$ cat config.mk
export PLATFORM = ihp-sg13g2
export DESIGN_NAME = led_status_engine
export DESIGN_NICKNAME = d
export VERILOG_FILES = /design/src/rtl/led_status_engine.sv
export SDC_FILE = /design/constraint.sdc
export NUM_CORES = 1
export LEC_CHECK = 0
export BUFFER_PORTS_ARGS = -buffer_cell sg13g2_buf_2
export CORE_MARGIN = 20
export CORE_UTILIZATION = 45
export DETAILED_ROUTE_END_ITERATION = 10
export GPL_TIMING_DRIVEN = 0
export PLACE_DENSITY = 0.66
export SYNTH_ARGS = -nofsm -noshare
export SYNTH_HDL_FRONTEND = slang
export SYNTH_HIERARCHICAL = 1
export SYNTH_SLANG_ARGS = --single-unit
$ cat constraint.sdc
create_clock -name clk_48mhz -period 3.57 [get_ports clk_48mhz]
set_input_delay 0.1785 -clock clk_48mhz [delete_from_list [all_inputs] [get_ports clk_48mhz]]
set_output_delay 0.1785 -clock clk_48mhz [all_outputs]
set_load 0.02 [all_outputs]
$ cat src/rtl/led_status_engine.sv
// LED status generator: maps DFU state (or an override) to off/blink/bounce/error/breathe
// patterns, all timed by clock-enables from one free-running prescaler.

package led_status_pkg;
   typedef enum logic [2:0] {
      MODE_OFF     = 3'd0,
      MODE_BLINK   = 3'd1,
      MODE_BOUNCE  = 3'd2,
      MODE_ERROR   = 3'd3,
      MODE_BREATHE = 3'd4
   } mode_e;
endpackage

// One LED: selects its lit bit for the active mode and registers it with pin polarity.
module led_status_lane
   import led_status_pkg::*;
#(
   parameter int LANE       = 0,
   parameter int ACTIVE_LOW = 1,
   parameter int POS_W      = 1
) (
   input  logic             clk_48mhz,
   input  logic             reset_n,
   input  mode_e            mode_q,
   input  logic             blink_bit,
   input  logic             error_bit,
   input  logic             pwm_on,
   input  logic [POS_W-1:0] pos,
   output logic             led
);
   localparam logic OFF_LVL = 1'(ACTIVE_LOW);
   localparam logic [POS_W-1:0] MY_POS = POS_W'(LANE);

   logic lit;

   always_comb begin
      lit = 1'b0;
      case (mode_q)
         MODE_BLINK:   lit = (LANE == 0) && blink_bit;
         MODE_BOUNCE:  lit = (pos == MY_POS);
         MODE_ERROR:   lit = error_bit;
         MODE_BREATHE: lit = pwm_on;
         default:      lit = 1'b0;
      endcase
   end

   always_ff @(posedge clk_48mhz or negedge reset_n) begin
      if (!reset_n) led <= OFF_LVL;
      else          led <= lit ^ OFF_LVL;
   end
endmodule

module led_status_engine
   import led_status_pkg::*;
#(
   parameter int NUM_LEDS      = 4,
   parameter int ACTIVE_LOW    = 1,
   parameter int PRESCALE_BITS = 26,
   parameter int BLINK_BIT     = 25,
   parameter int ERROR_BIT     = 22,
   parameter int STEP_BIT      = 22,
   parameter int BREATHE_BIT   = 15,
   parameter int PWM_BITS      = 8
) (
   input  logic                clk_48mhz,
   input  logic                reset_n,
   input  logic [7:0]          dfu_state,
   input  logic                override_en,
   input  logic [2:0]          override_mode,
   output logic [NUM_LEDS-1:0] led,
   output logic [2:0]          mode
);
   localparam int POS_W = (NUM_LEDS > 1) ? $clog2(NUM_LEDS) : 1;
   localparam logic [POS_W-1:0]         POS_MAX = POS_W'(NUM_LEDS - 1);
   localparam logic [POS_W-1:0]         POS_ONE = POS_W'(1);
   localparam logic [PWM_BITS-1:0]      LVL_MAX = '1;
   localparam logic [PWM_BITS-1:0]      LVL_ONE = PWM_BITS'(1);
   localparam logic [PRESCALE_BITS-1:0] PRE_ONE = PRESCALE_BITS'(1);

   mode_e                    mode_q, mode_d;
   logic                     mode_chg;
   logic [PRESCALE_BITS-1:0] prescaler;
   logic [PWM_BITS-1:0]      pwm_cnt, level;
   logic                     lvl_up;
   logic [POS_W-1:0]         pos;
   logic                     dir;
   logic                     step_tick, breathe_tick, pwm_on;
   logic                     unused_prescaler;

   // Mode decode; out-of-range override encodings collapse to OFF.
   always_comb begin
      mode_d = MODE_OFF;
      if (override_en) begin
         if (override_mode <= 3'd4) mode_d = mode_e'(override_mode);
      end else begin
         case (dfu_state)
            8'h00, 8'h01: mode_d = MODE_OFF;
            8'h02:        mode_d = MODE_BLINK;
            8'h09:        mode_d = MODE_BREATHE;
            8'h0A:        mode_d = MODE_ERROR;
            default:      mode_d = MODE_BOUNCE;
         endcase
      end
   end

   assign mode_chg = (mode_d != mode_q);

   always_ff @(posedge clk_48mhz or negedge reset_n) begin
      if (!reset_n) mode_q <= MODE_OFF;
      else          mode_q <= mode_d;
   end

   assign mode = mode_q;

   always_ff @(posedge clk_48mhz or negedge reset_n) begin
      if (!reset_n) begin
         prescaler <= '0;
         pwm_cnt   <= '0;
      end else begin
         prescaler <= prescaler + PRE_ONE;
         pwm_cnt   <= pwm_cnt + LVL_ONE;
      end
   end

   assign step_tick        = &prescaler[STEP_BIT-1:0];
   assign breathe_tick     = &prescaler[BREATHE_BIT-1:0];
   assign unused_prescaler = ^prescaler;

   // Bounce: endpoints reverse in one step so each end LED gets a single period.
   always_ff @(posedge clk_48mhz or negedge reset_n) begin
      if (!reset_n) begin
         pos <= '0;
         dir <= 1'b1;
      end else if (mode_chg) begin
         pos <= '0;
         dir <= 1'b1;
      end else if (step_tick && (NUM_LEDS > 1)) begin
         if (dir) begin
            if (pos == POS_MAX) begin
               dir <= 1'b0;
               pos <= pos - POS_ONE;
            end else begin
               pos <= pos + POS_ONE;
            end
         end else begin
            if (pos == '0) begin
               dir <= 1'b1;
               pos <= POS_ONE;
            end else begin
               pos <= pos - POS_ONE;
            end
         end
      end
   end

   // Breathe level: triangle 0..max..0 without repeating either endpoint.
   always_ff @(posedge clk_48mhz or negedge reset_n) begin
      if (!reset_n) begin
         level  <= '0;
         lvl_up <= 1'b1;
      end else if (mode_chg) begin
         level  <= '0;
         lvl_up <= 1'b1;
      end else if (breathe_tick) begin
         if (lvl_up) begin
            if (level == LVL_MAX) begin
               lvl_up <= 1'b0;
               level  <= level - LVL_ONE;
            end else begin
               level  <= level + LVL_ONE;
            end
         end else begin
            if (level == '0) begin
               lvl_up <= 1'b1;
               level  <= LVL_ONE;
            end else begin
               level  <= level - LVL_ONE;
            end
         end
      end
   end

   assign pwm_on = (pwm_cnt < level);

   for (genvar i = 0; i < NUM_LEDS; i++) begin : g_lane
      led_status_lane #(
         .LANE       (i),
         .ACTIVE_LOW (ACTIVE_LOW),
         .POS_W      (POS_W)
      ) u_lane (
         .clk_48mhz (clk_48mhz),
         .reset_n   (reset_n),
         .mode_q    (mode_q),
         .blink_bit (prescaler[BLINK_BIT]),
         .error_bit (prescaler[ERROR_BIT]),
         .pwm_on    (pwm_on),
         .pos       (pos),
         .led       (led[i])
      );
   end
endmodule

==> metrics.md, run 1 <==
| Metric | Value |
|---|---|
| Outcome | finished clean |
| Worst hold start | override_mode[0] |
| Reg-to-Reg Start | mode[2]$_DFF_PN0_ |
| Internal power | ~0.0009 W |
| DP Wirelength | 6604 um |
| Clk_skew | between 0.007 and 0.008 ns |
| Most frequent cells in the layout | dfrbpq_1, buf_1, nand2_1 |
| DIE WIDTH | 149.4 um |
| VDD IR max | 1.397 mV |
| Worst Path Arrival | 1.64 ns |
| GRT Residual Overflow | 0 |
| CP Class | reg -> reg |
| Largest cells by area after synthesis | dfrbpq_1, xnor2_1, nand2_1, o21ai_1, and4_1 |
| Clock sinks | 53 |
| F_max | about 650 MHz |
| Vias | 2,498 |
| Leak pwr | 373.5 nW |
| Combinational Power Share | approximately 3.6% |
| DRT antenna net count | 0 |
| TritonCTS clock tree | done |
| CP Data Required Time | 3.68 ns |
| Fin area | 5900 um2 |
| Diode count | 0 |
| CTS max path bufs | 2 |
| DR WL/cell | 22.91 um |
| Reg2reg end | level[7]$_DFFE_PN0P_ |
| Sequential group share of total power | 74.9% |
| Nets | ~400 |
| Skew-Pair Late Insertion Delay | 0.23 ns |
| Tcrit/Tclk final | 42.81% |
| Die Ht | 149.4 um |
| Synth top area share | 48.23% |
| Residual DRC | 0 |
| Clock-pin slew on the worst setup and hold paths | 0.05 ns |
| Hold Vio Cnt, Final | 0 |
| PD cells | 179.4 nW/um2 |
| Critical Path Fanout Max | 8 |
| Distinct cells, synth | 30 |
| Num rows | 28 |
| Initial antenna violation count | 0 |
| R2R Setup Slk | 2.04 ns |
| RSZ-0062 raised after global routing | false |
| Root Driver | buf_4 |
| Core box area | 11,530 um2 |
| Crit path from | mode[2]$_DFF_PN0_ |
| Tap cells | 0 |
| Max-cap viol count | 0 |
| Tightest Hold Check Type | in -> reg |
| Vias in the first global route | 2,525 |
| Top sig layer | Metal4 |
| Initial Util | 46.68% |
| Total GRT Usage | 5.734% |
| Total CTS buffers | 9 |
| Crit. End Element | flip-flop |
| Crit path time final | 1.528 ns |
| Port bufs | 20 |
| DIE AREA | roughly 22,000 um2 |
| R2R depth | 8 |
| DRT Wirelength | 8845 um |
| Mapped Nets | 342 |
| # fillers | 667 |
| Via/cell ratio | 6.472 |
| H-tree depth | 3 |
| Setup_tns | 0 ns |
| Max-fanout violation count | 0 |
| Fraction of layout cells with a size suffix above 1 | 9.585% |
| Max Slew Vio Count | 0 |
| Switch share | 14.73% |
| 1st-iter DRT viols | 86 |
| Seq/Total Area, Yosys | 48.23% |
| Metal3 WL | ~4200 um |
| Capture point of the critical path | level[7]$_DFFE_PN0P_ |
| Post-CTS Setup Repair Bufs | 0 |
| Worst Max-Slew Pin Slew | 0.5200 ns |
| Setup violators final | 0 |
| Global-route wire length before repair | about 15,000 um |
| Pre-antenna DRT Iters | 4 |
| Ys flop type | dfrbpq_1 |
| Slew HR | 79.26% |
| Ports | 21 |
| Most common cell after layout, fill and taps aside | dfrbpq_1 |
| Metal2 wire length | 4445 um |
| Placed inst area | 5753 um2 |
| Cts hold-fix bufs | 0 |
| Largest net degree at the start of global routing | 9 |
| Area of the multi-input gates | 2546 um2 |
| Sequential cell area | 2596 um2 |
| Metal4 wire length | roughly 160 um |
| Avg Cell Area, Syn | 16.41 um2 |
| Largest area contributor in the netlist | dfrbpq_1 |
| Cells after Synth | 328 |
| Mapped Area | 5383 um2 |
| GPL Wtd Cong | 0.5503 |
| FF+latch count, synth | 53 |
| Net switching power figure | ~0.00016 W |
| Clock power frac | 21.5% |
| Gates resized, CTS repair | 0 |
| Area Growth Syn to Fin | 9.606% |
| CP startpoint kind | flip-flop |
| YS warnings | 7 |
-- power by group through the flow --
stage	clock network, W	registers, W	logic, W
finish	0.000227	0.000793	0.0000380
global route	0.000256	0.000791	0.0000422
CTS	0.000232	0.000793	0.0000386
detailed placement	0	0.000804	0.0000384
global placement	0	0.000807	0.0000301
floorplan	0	0.000807	0.0000119
-- area by class of cell --
| cell class | instances | area share [%] |
|---|---|---|
| flip-flops and latches | 53 | 44.00 |
| multi-input cells | 238 | 43.14 |
| repair buffers | 46 | 6.273 |
| inverters | 23 | 2.214 |
| plain buffers | 14 | 1.876 |
| clock inverters | 3 | 0.2768 |
| clock buffers | 9 | 2.214 |
-- worst min-delay path by stage --
stage / endpoint / cells past startpoint
3_5_place_dp: prescaler[21]$_DFF_PN0_ / 1
4_1_cts: mode[2]$_DFF_PN0_ / 4
3_3_place_gp: prescaler[13]$_DFF_PN0_ / 1
2_1_floorplan: prescaler[21]$_DFF_PN0_ / 1
5_1_grt: mode[2]$_DFF_PN0_ / 4
6_report: mode[2]$_DFF_PN0_ / 4
-- worst max-delay path: stages, from the launching register on --
cell and delay [ns]:
dfrbpq_1 0.24, buf_1 0.20, inv_1 0.06, nor3_1 0.11, a221oi_1 0.12, a221oi_1 0.15
buf_2 0.15, buf_1 0.18, and4_1 0.18
-- metal layers --
metal | vias to the layer above | track usage, %
Metal2 | 1151 | 13.61
Metal3 | 46 | 9.764
Metal5 | - | 0
Metal4 | 0 | 0
Metal1 | 1301 | -
-- through the flow --
stage          hold slack [ns]  setup slack (ns)  utilization (%)  std cells  total power, W
2_1_floorplan           0.2560             2.271                -        328       0.0008192
3_3_place_gp            0.2688             2.087            48.25        348       0.0008371
3_5_place_dp            0.2700             1.896            49.89        374       0.0008427
4_1_cts                 0.1601             2.037            51.16        386        0.001063
5_1_grt                 0.1798             1.870            51.16        386        0.001090
6_report                0.1726             2.042            51.16        386        0.001058
-- cell families after synthesis --
| family | Yosys count | synth area share, % |
|---|---|---|
| buf+inv | 37 | 4.483 |
| flops | 53 | 48.23 |
| xor+xnor | 35 | 9.437 |
| compound gates | 51 | 10.24 |
| simple gates | 150 | 26.93 |
| mux | 2 | 0.6741 |
-- flip-flops by register name, indices dropped and copies added, names as in the netlist --
signal             flops
g_lane.u_lane/led      4
pos                    2
level                  8
lvl_up                 1
prescaler             26
dir                    1
pwm_cnt                8
mode                   3
-- synthesized netlist by cell type (2+ instances only) --
library cell,instances
xnor2_1,25
nand4_1,11
and2_1,11
inv_1,22
nand3_1,15
a221oi_1,9
buf_2,5
nand2b_1,13
nor2_1,16
nor4_1,3
dfrbpq_1,53
xor2_1,10
a22oi_1,4
nand2_1,30
a21oi_1,8
nand3b_1,6
mux2_1,2
a21o_1,9
and3_1,7
buf_1,9
or4_1,5
or2_1,2
o21ai_1,21
nor3_1,12
nor2b_1,6
and4_1,10
Note: power is estimated with default switching activity, not from simulation.
==> run 2: changes to the inputs <==
- PLACE_DENSITY: 0.66 -> 0.68
- clock period: 3.57 -> 1.4 ns (I/O delays scaled with it)
==> run 2 against run 1 <==
Net effect: via count fell by 0.28%; hold slack got worse by 0.12 ns; clock power rose by 150%; sequential power rose to 2.6 times the previous value; clock-buffer cell count did not move; fmax rose by 15%; worst setup slack got worse by 2.0 ns; non-clock buffer count rose by 6; critical path depth did not move.
==> metrics.md, run 2 (synthesis results as in run 1) <==
| Metric | Value |
|---|---|
| Outcome | finished clean (unchanged) |
| Combinational Power Share | 3.7% (was 3.6%) |
| Nets | 405 (was 399) |
| Post-route insts no fill | 392 (was 386) |
| Internal power | 0.002306 W (was 0.0009021 W) |
| Clock-pin slew on the worst setup and hold paths | 0.05 ns (about the same) |
| Initial antenna violation count | 0 (unchanged) |
| Vias | 2,491 (was 2,498) |
| GRT Residual Overflow | 0 (unchanged) |
| Global-route wire length before repair | 14,400 um (was 14,880 um) |
| Slowest cell on crit path | dfrbpq_2 (was dfrbpq_1) |
| DIE WIDTH | 149.4 um (unchanged) |
| CP Class | reg -> reg (unchanged) |
| Fin worst setup slack | 0.07214 ns (was 2.042 ns) |
| Clock power frac | 20.9% (was 21.5%) |
| Diode count | 0 (unchanged) |
| Most common cell after layout, fill and taps aside | dfrbpq_1 (unchanged) |
| Sequential group share of total power | 75.3% (was 74.9%) |
| Total CTS buffers | 9 (unchanged) |
| Critical Path Fanout Max | 8 (unchanged) |
| Largest register FFs | 26 (unchanged) |
| Setup violators final | 0 (unchanged) |
| Leak pwr | 368.3 nW (was 373.5 nW) |
| Ports | 21 (unchanged) |
| TritonCTS clock tree | done (unchanged) |
| DP Wirelength | 6646 um (was 6604 um) |
| Most frequent cells in the layout | dfrbpq_1, nand2_1, buf_1 (was dfrbpq_1, buf_1, nand2_1) |
| Switch share | 14.18% (was 14.73%) |
| VDD IR max | 9.475 mV (was 1.397 mV) |
| Fraction of layout cells with a size suffix above 1 | 15.82% (was 9.585%) |
| Hold Vio Cnt, Final | 0 (unchanged) |
| Clock sinks | 53 (unchanged) |
| DIE AREA | 22,310 um2 (unchanged) |
| Skew-Pair Late Insertion Delay | 0.23 ns (about the same) |
| Tightest Hold Check Type | in -> reg (unchanged) |
| Residual DRC | 0 (unchanged) |
| Largest net degree at the start of global routing | 9 (unchanged) |
| Initial Util | 46.68% (unchanged) |
| DRT Wirelength | 8839 um (was 8845 um) |
| Crit path depth | 8 (unchanged) |
| Tap cells | 0 (unchanged) |
| Worst Path Arrival | 1.43 ns (was 1.64 ns) |
| Net switching power figure | 0.0003812 W (was 0.0001559 W) |
| Max-fanout violation count | 0 (unchanged) |
| Max-cap viol count | 0 (unchanged) |
| Area Growth Syn to Fin | 12.57% (was 9.606%) |
| Largest regs | prescaler x26, level x8, pwm_cnt x8 (unchanged) |
| F_max | 753.1 MHz (was 654.3 MHz) |
| GPL Wtd Cong | 0.5504 (was 0.5503) |
| Root Driver | buf_4 (unchanged) |
| Vias in the first global route | 2,485 (was 2,525) |
| H-tree depth | 3 (unchanged) |
| Post-Place Setup Slack | -0.1735 ns (was 1.896 ns) |
| Num rows | 28 (unchanged) |
| Crit path time final | 1.328 ns (was 1.528 ns) |
| Core box area | 11,530 um2 (unchanged) |
| Biggest register | prescaler (unchanged) |
| Port bufs | 20 (unchanged) |
| CP startpoint kind | flip-flop (unchanged) |
| Via/cell ratio | 6.355 (was 6.472) |
| # fillers | 659 (was 667) |
| Slew HR | 88.08% (was 79.26%) |
| DR WL/cell | 22.55 um (was 22.91 um) |
| CTS max path bufs | 2 (unchanged) |
| Die Ht | 149.4 um (unchanged) |
| PD cells | 443.5 nW/um2 (was 179.4 nW/um2) |
| Hold path cells | 4 (unchanged) |
| DRT antenna net count | 0 (unchanged) |
| Pre-antenna DRT Iters | 4 (unchanged) |
| 1st-iter DRT viols | 114 (was 86) |
| Total GRT Usage | 5.584% (was 5.734%) |
| Crit. End Element | flip-flop (unchanged) |
| Critical path buffers and inverters | 3 (was 4) |
| Max Slew Vio Count | 0 (unchanged) |
| CP max stage delay | 0.22 ns (was 0.24 ns) |
| Worst path top cell family by delay | simple AND/OR/NAND/NOR gates (was buffers and inverters) |
| Inst Count DP | 375 (was 374) |
| Worst-path cell chain | and4_1, buf_4, and4_1, buf_4, nand4_1, buf_2, nor3_2, xor2_1 (was buf_1, inv_1, nor3_1, a221oi_1, a221oi_1, buf_2, buf_1, and4_1) |
| Tcrit/Tclk final | 94.85% (was 42.81%) |
| CP Data Required Time | 1.50 ns (was 3.68 ns) |
| R2R depth | 8 (unchanged) |
| Clk_skew | 0.006563 ns (was 0.007444 ns) |
| Worst Max-Slew Pin Slew | 0.2989 ns (was 0.5200 ns) |
[run 2: cell count changes in the layout (fill, tap and decap cells not counted), moves of 2 or more]
cell      delta
buf_1        -5
buf_2        +4
buf_4        +6
dfrbpq_1     -8
dfrbpq_2     +8
nor3_1       -2
nor3_2       +2
[run 2: cell type report]
cell class / instances / area (um2) / area share, %
inverter: 23 / 130.6 / 2.156
timing repair buffer: 53 / 475.4 / 7.844
clock inverter: 3 / 16.33 / 0.2695
multi-input combinational: 238 / 2580 / 42.57
sequential: 53 / 2611 / 43.08
clock buffer: 9 / 130.6 / 2.156
buffer: 13 / 116.1 / 1.916
[run 2: worst paths after layout]
| check | slack [ns] | endpoint | start |
|---|---|---|---|
| setup reg to reg | 0.07 | prescaler[21]$_DFF_PN0_ | prescaler[0]$_DFF_PN0_ |
| setup / recovery | 0.07 | prescaler[21]$_DFF_PN0_ | prescaler[0]$_DFF_PN0_ |
| hold / removal | 0.05 | mode[2]$_DFF_PN0_ | override_mode[0] |
| max in group asynchronous | 0.77 | prescaler[15]$_DFF_PN0_ | reset_n |
| min in group asynchronous | 0.19 | pwm_cnt[7]$_DFF_PN0_ | reset_n |
| hold reg to reg | 0.28 | prescaler[0]$_DFF_PN0_ | prescaler[0]$_DFF_PN0_ |
[run 2: power by group through the flow]
stage          registers [W]   logic, W  clock network [W]
2_1_floorplan        0.00206  0.0000303                  0
3_3_place_gp         0.00206  0.0000765                  0
3_5_place_dp         0.00205  0.0000983                  0
4_1_cts              0.00202   0.000100           0.000583
5_1_grt              0.00202   0.000111           0.000629
6_report             0.00203   0.000101           0.000562
[run 2: what timing repair did]
item                                    CTS  global route
setup buffers                             0             6
resized for setup                        12            21
pin swaps                                 1             6
endpoints found under the setup margin   16            16
hold buffers                              0             0
[run 2: metrics by stage]
| step | hold slack (ns) | utilization [%] | setup TNS (ns) | cell area [um2] | total power [W] |
|---|---|---|---|---|---|
| floorplan | 0.1670 | - | 0 | 5383 | 0.002089 |
| global placement | 0.2689 | 48.25 | -0.09352 | 5565 | 0.002134 |
| detailed placement | 0.2714 | 49.95 | -1.620 | 5761 | 0.002149 |
| CTS | 0.03458 | 51.45 | 0 | 5933 | 0.002706 |
| global route | 0.05911 | 52.55 | -0.008637 | 6060 | 0.002761 |
| finish | 0.05356 | 52.55 | 0 | 6060 | 0.002688 |
[run 2: worst reg2reg max path, stage delays in order (launching register included)]
cell and delay [ns]:
dfrbpq_2 0.22, and4_1 0.14, buf_4 0.11, and4_1 0.16, buf_4 0.12, nand4_1 0.11, buf_2 0.12, nor3_2 0.09
xor2_1 0.13
[run 2: per-layer routing]
layer | vias to the layer above | global-route usage, % | routed length [um]
Metal5 | - | 0 | 0
Metal3 | 56 | 9.188 | 4060
Metal4 | 0 | 0 | 244
Metal1 | 1309 | - | -
Metal2 | 1126 | 13.67 | 4534
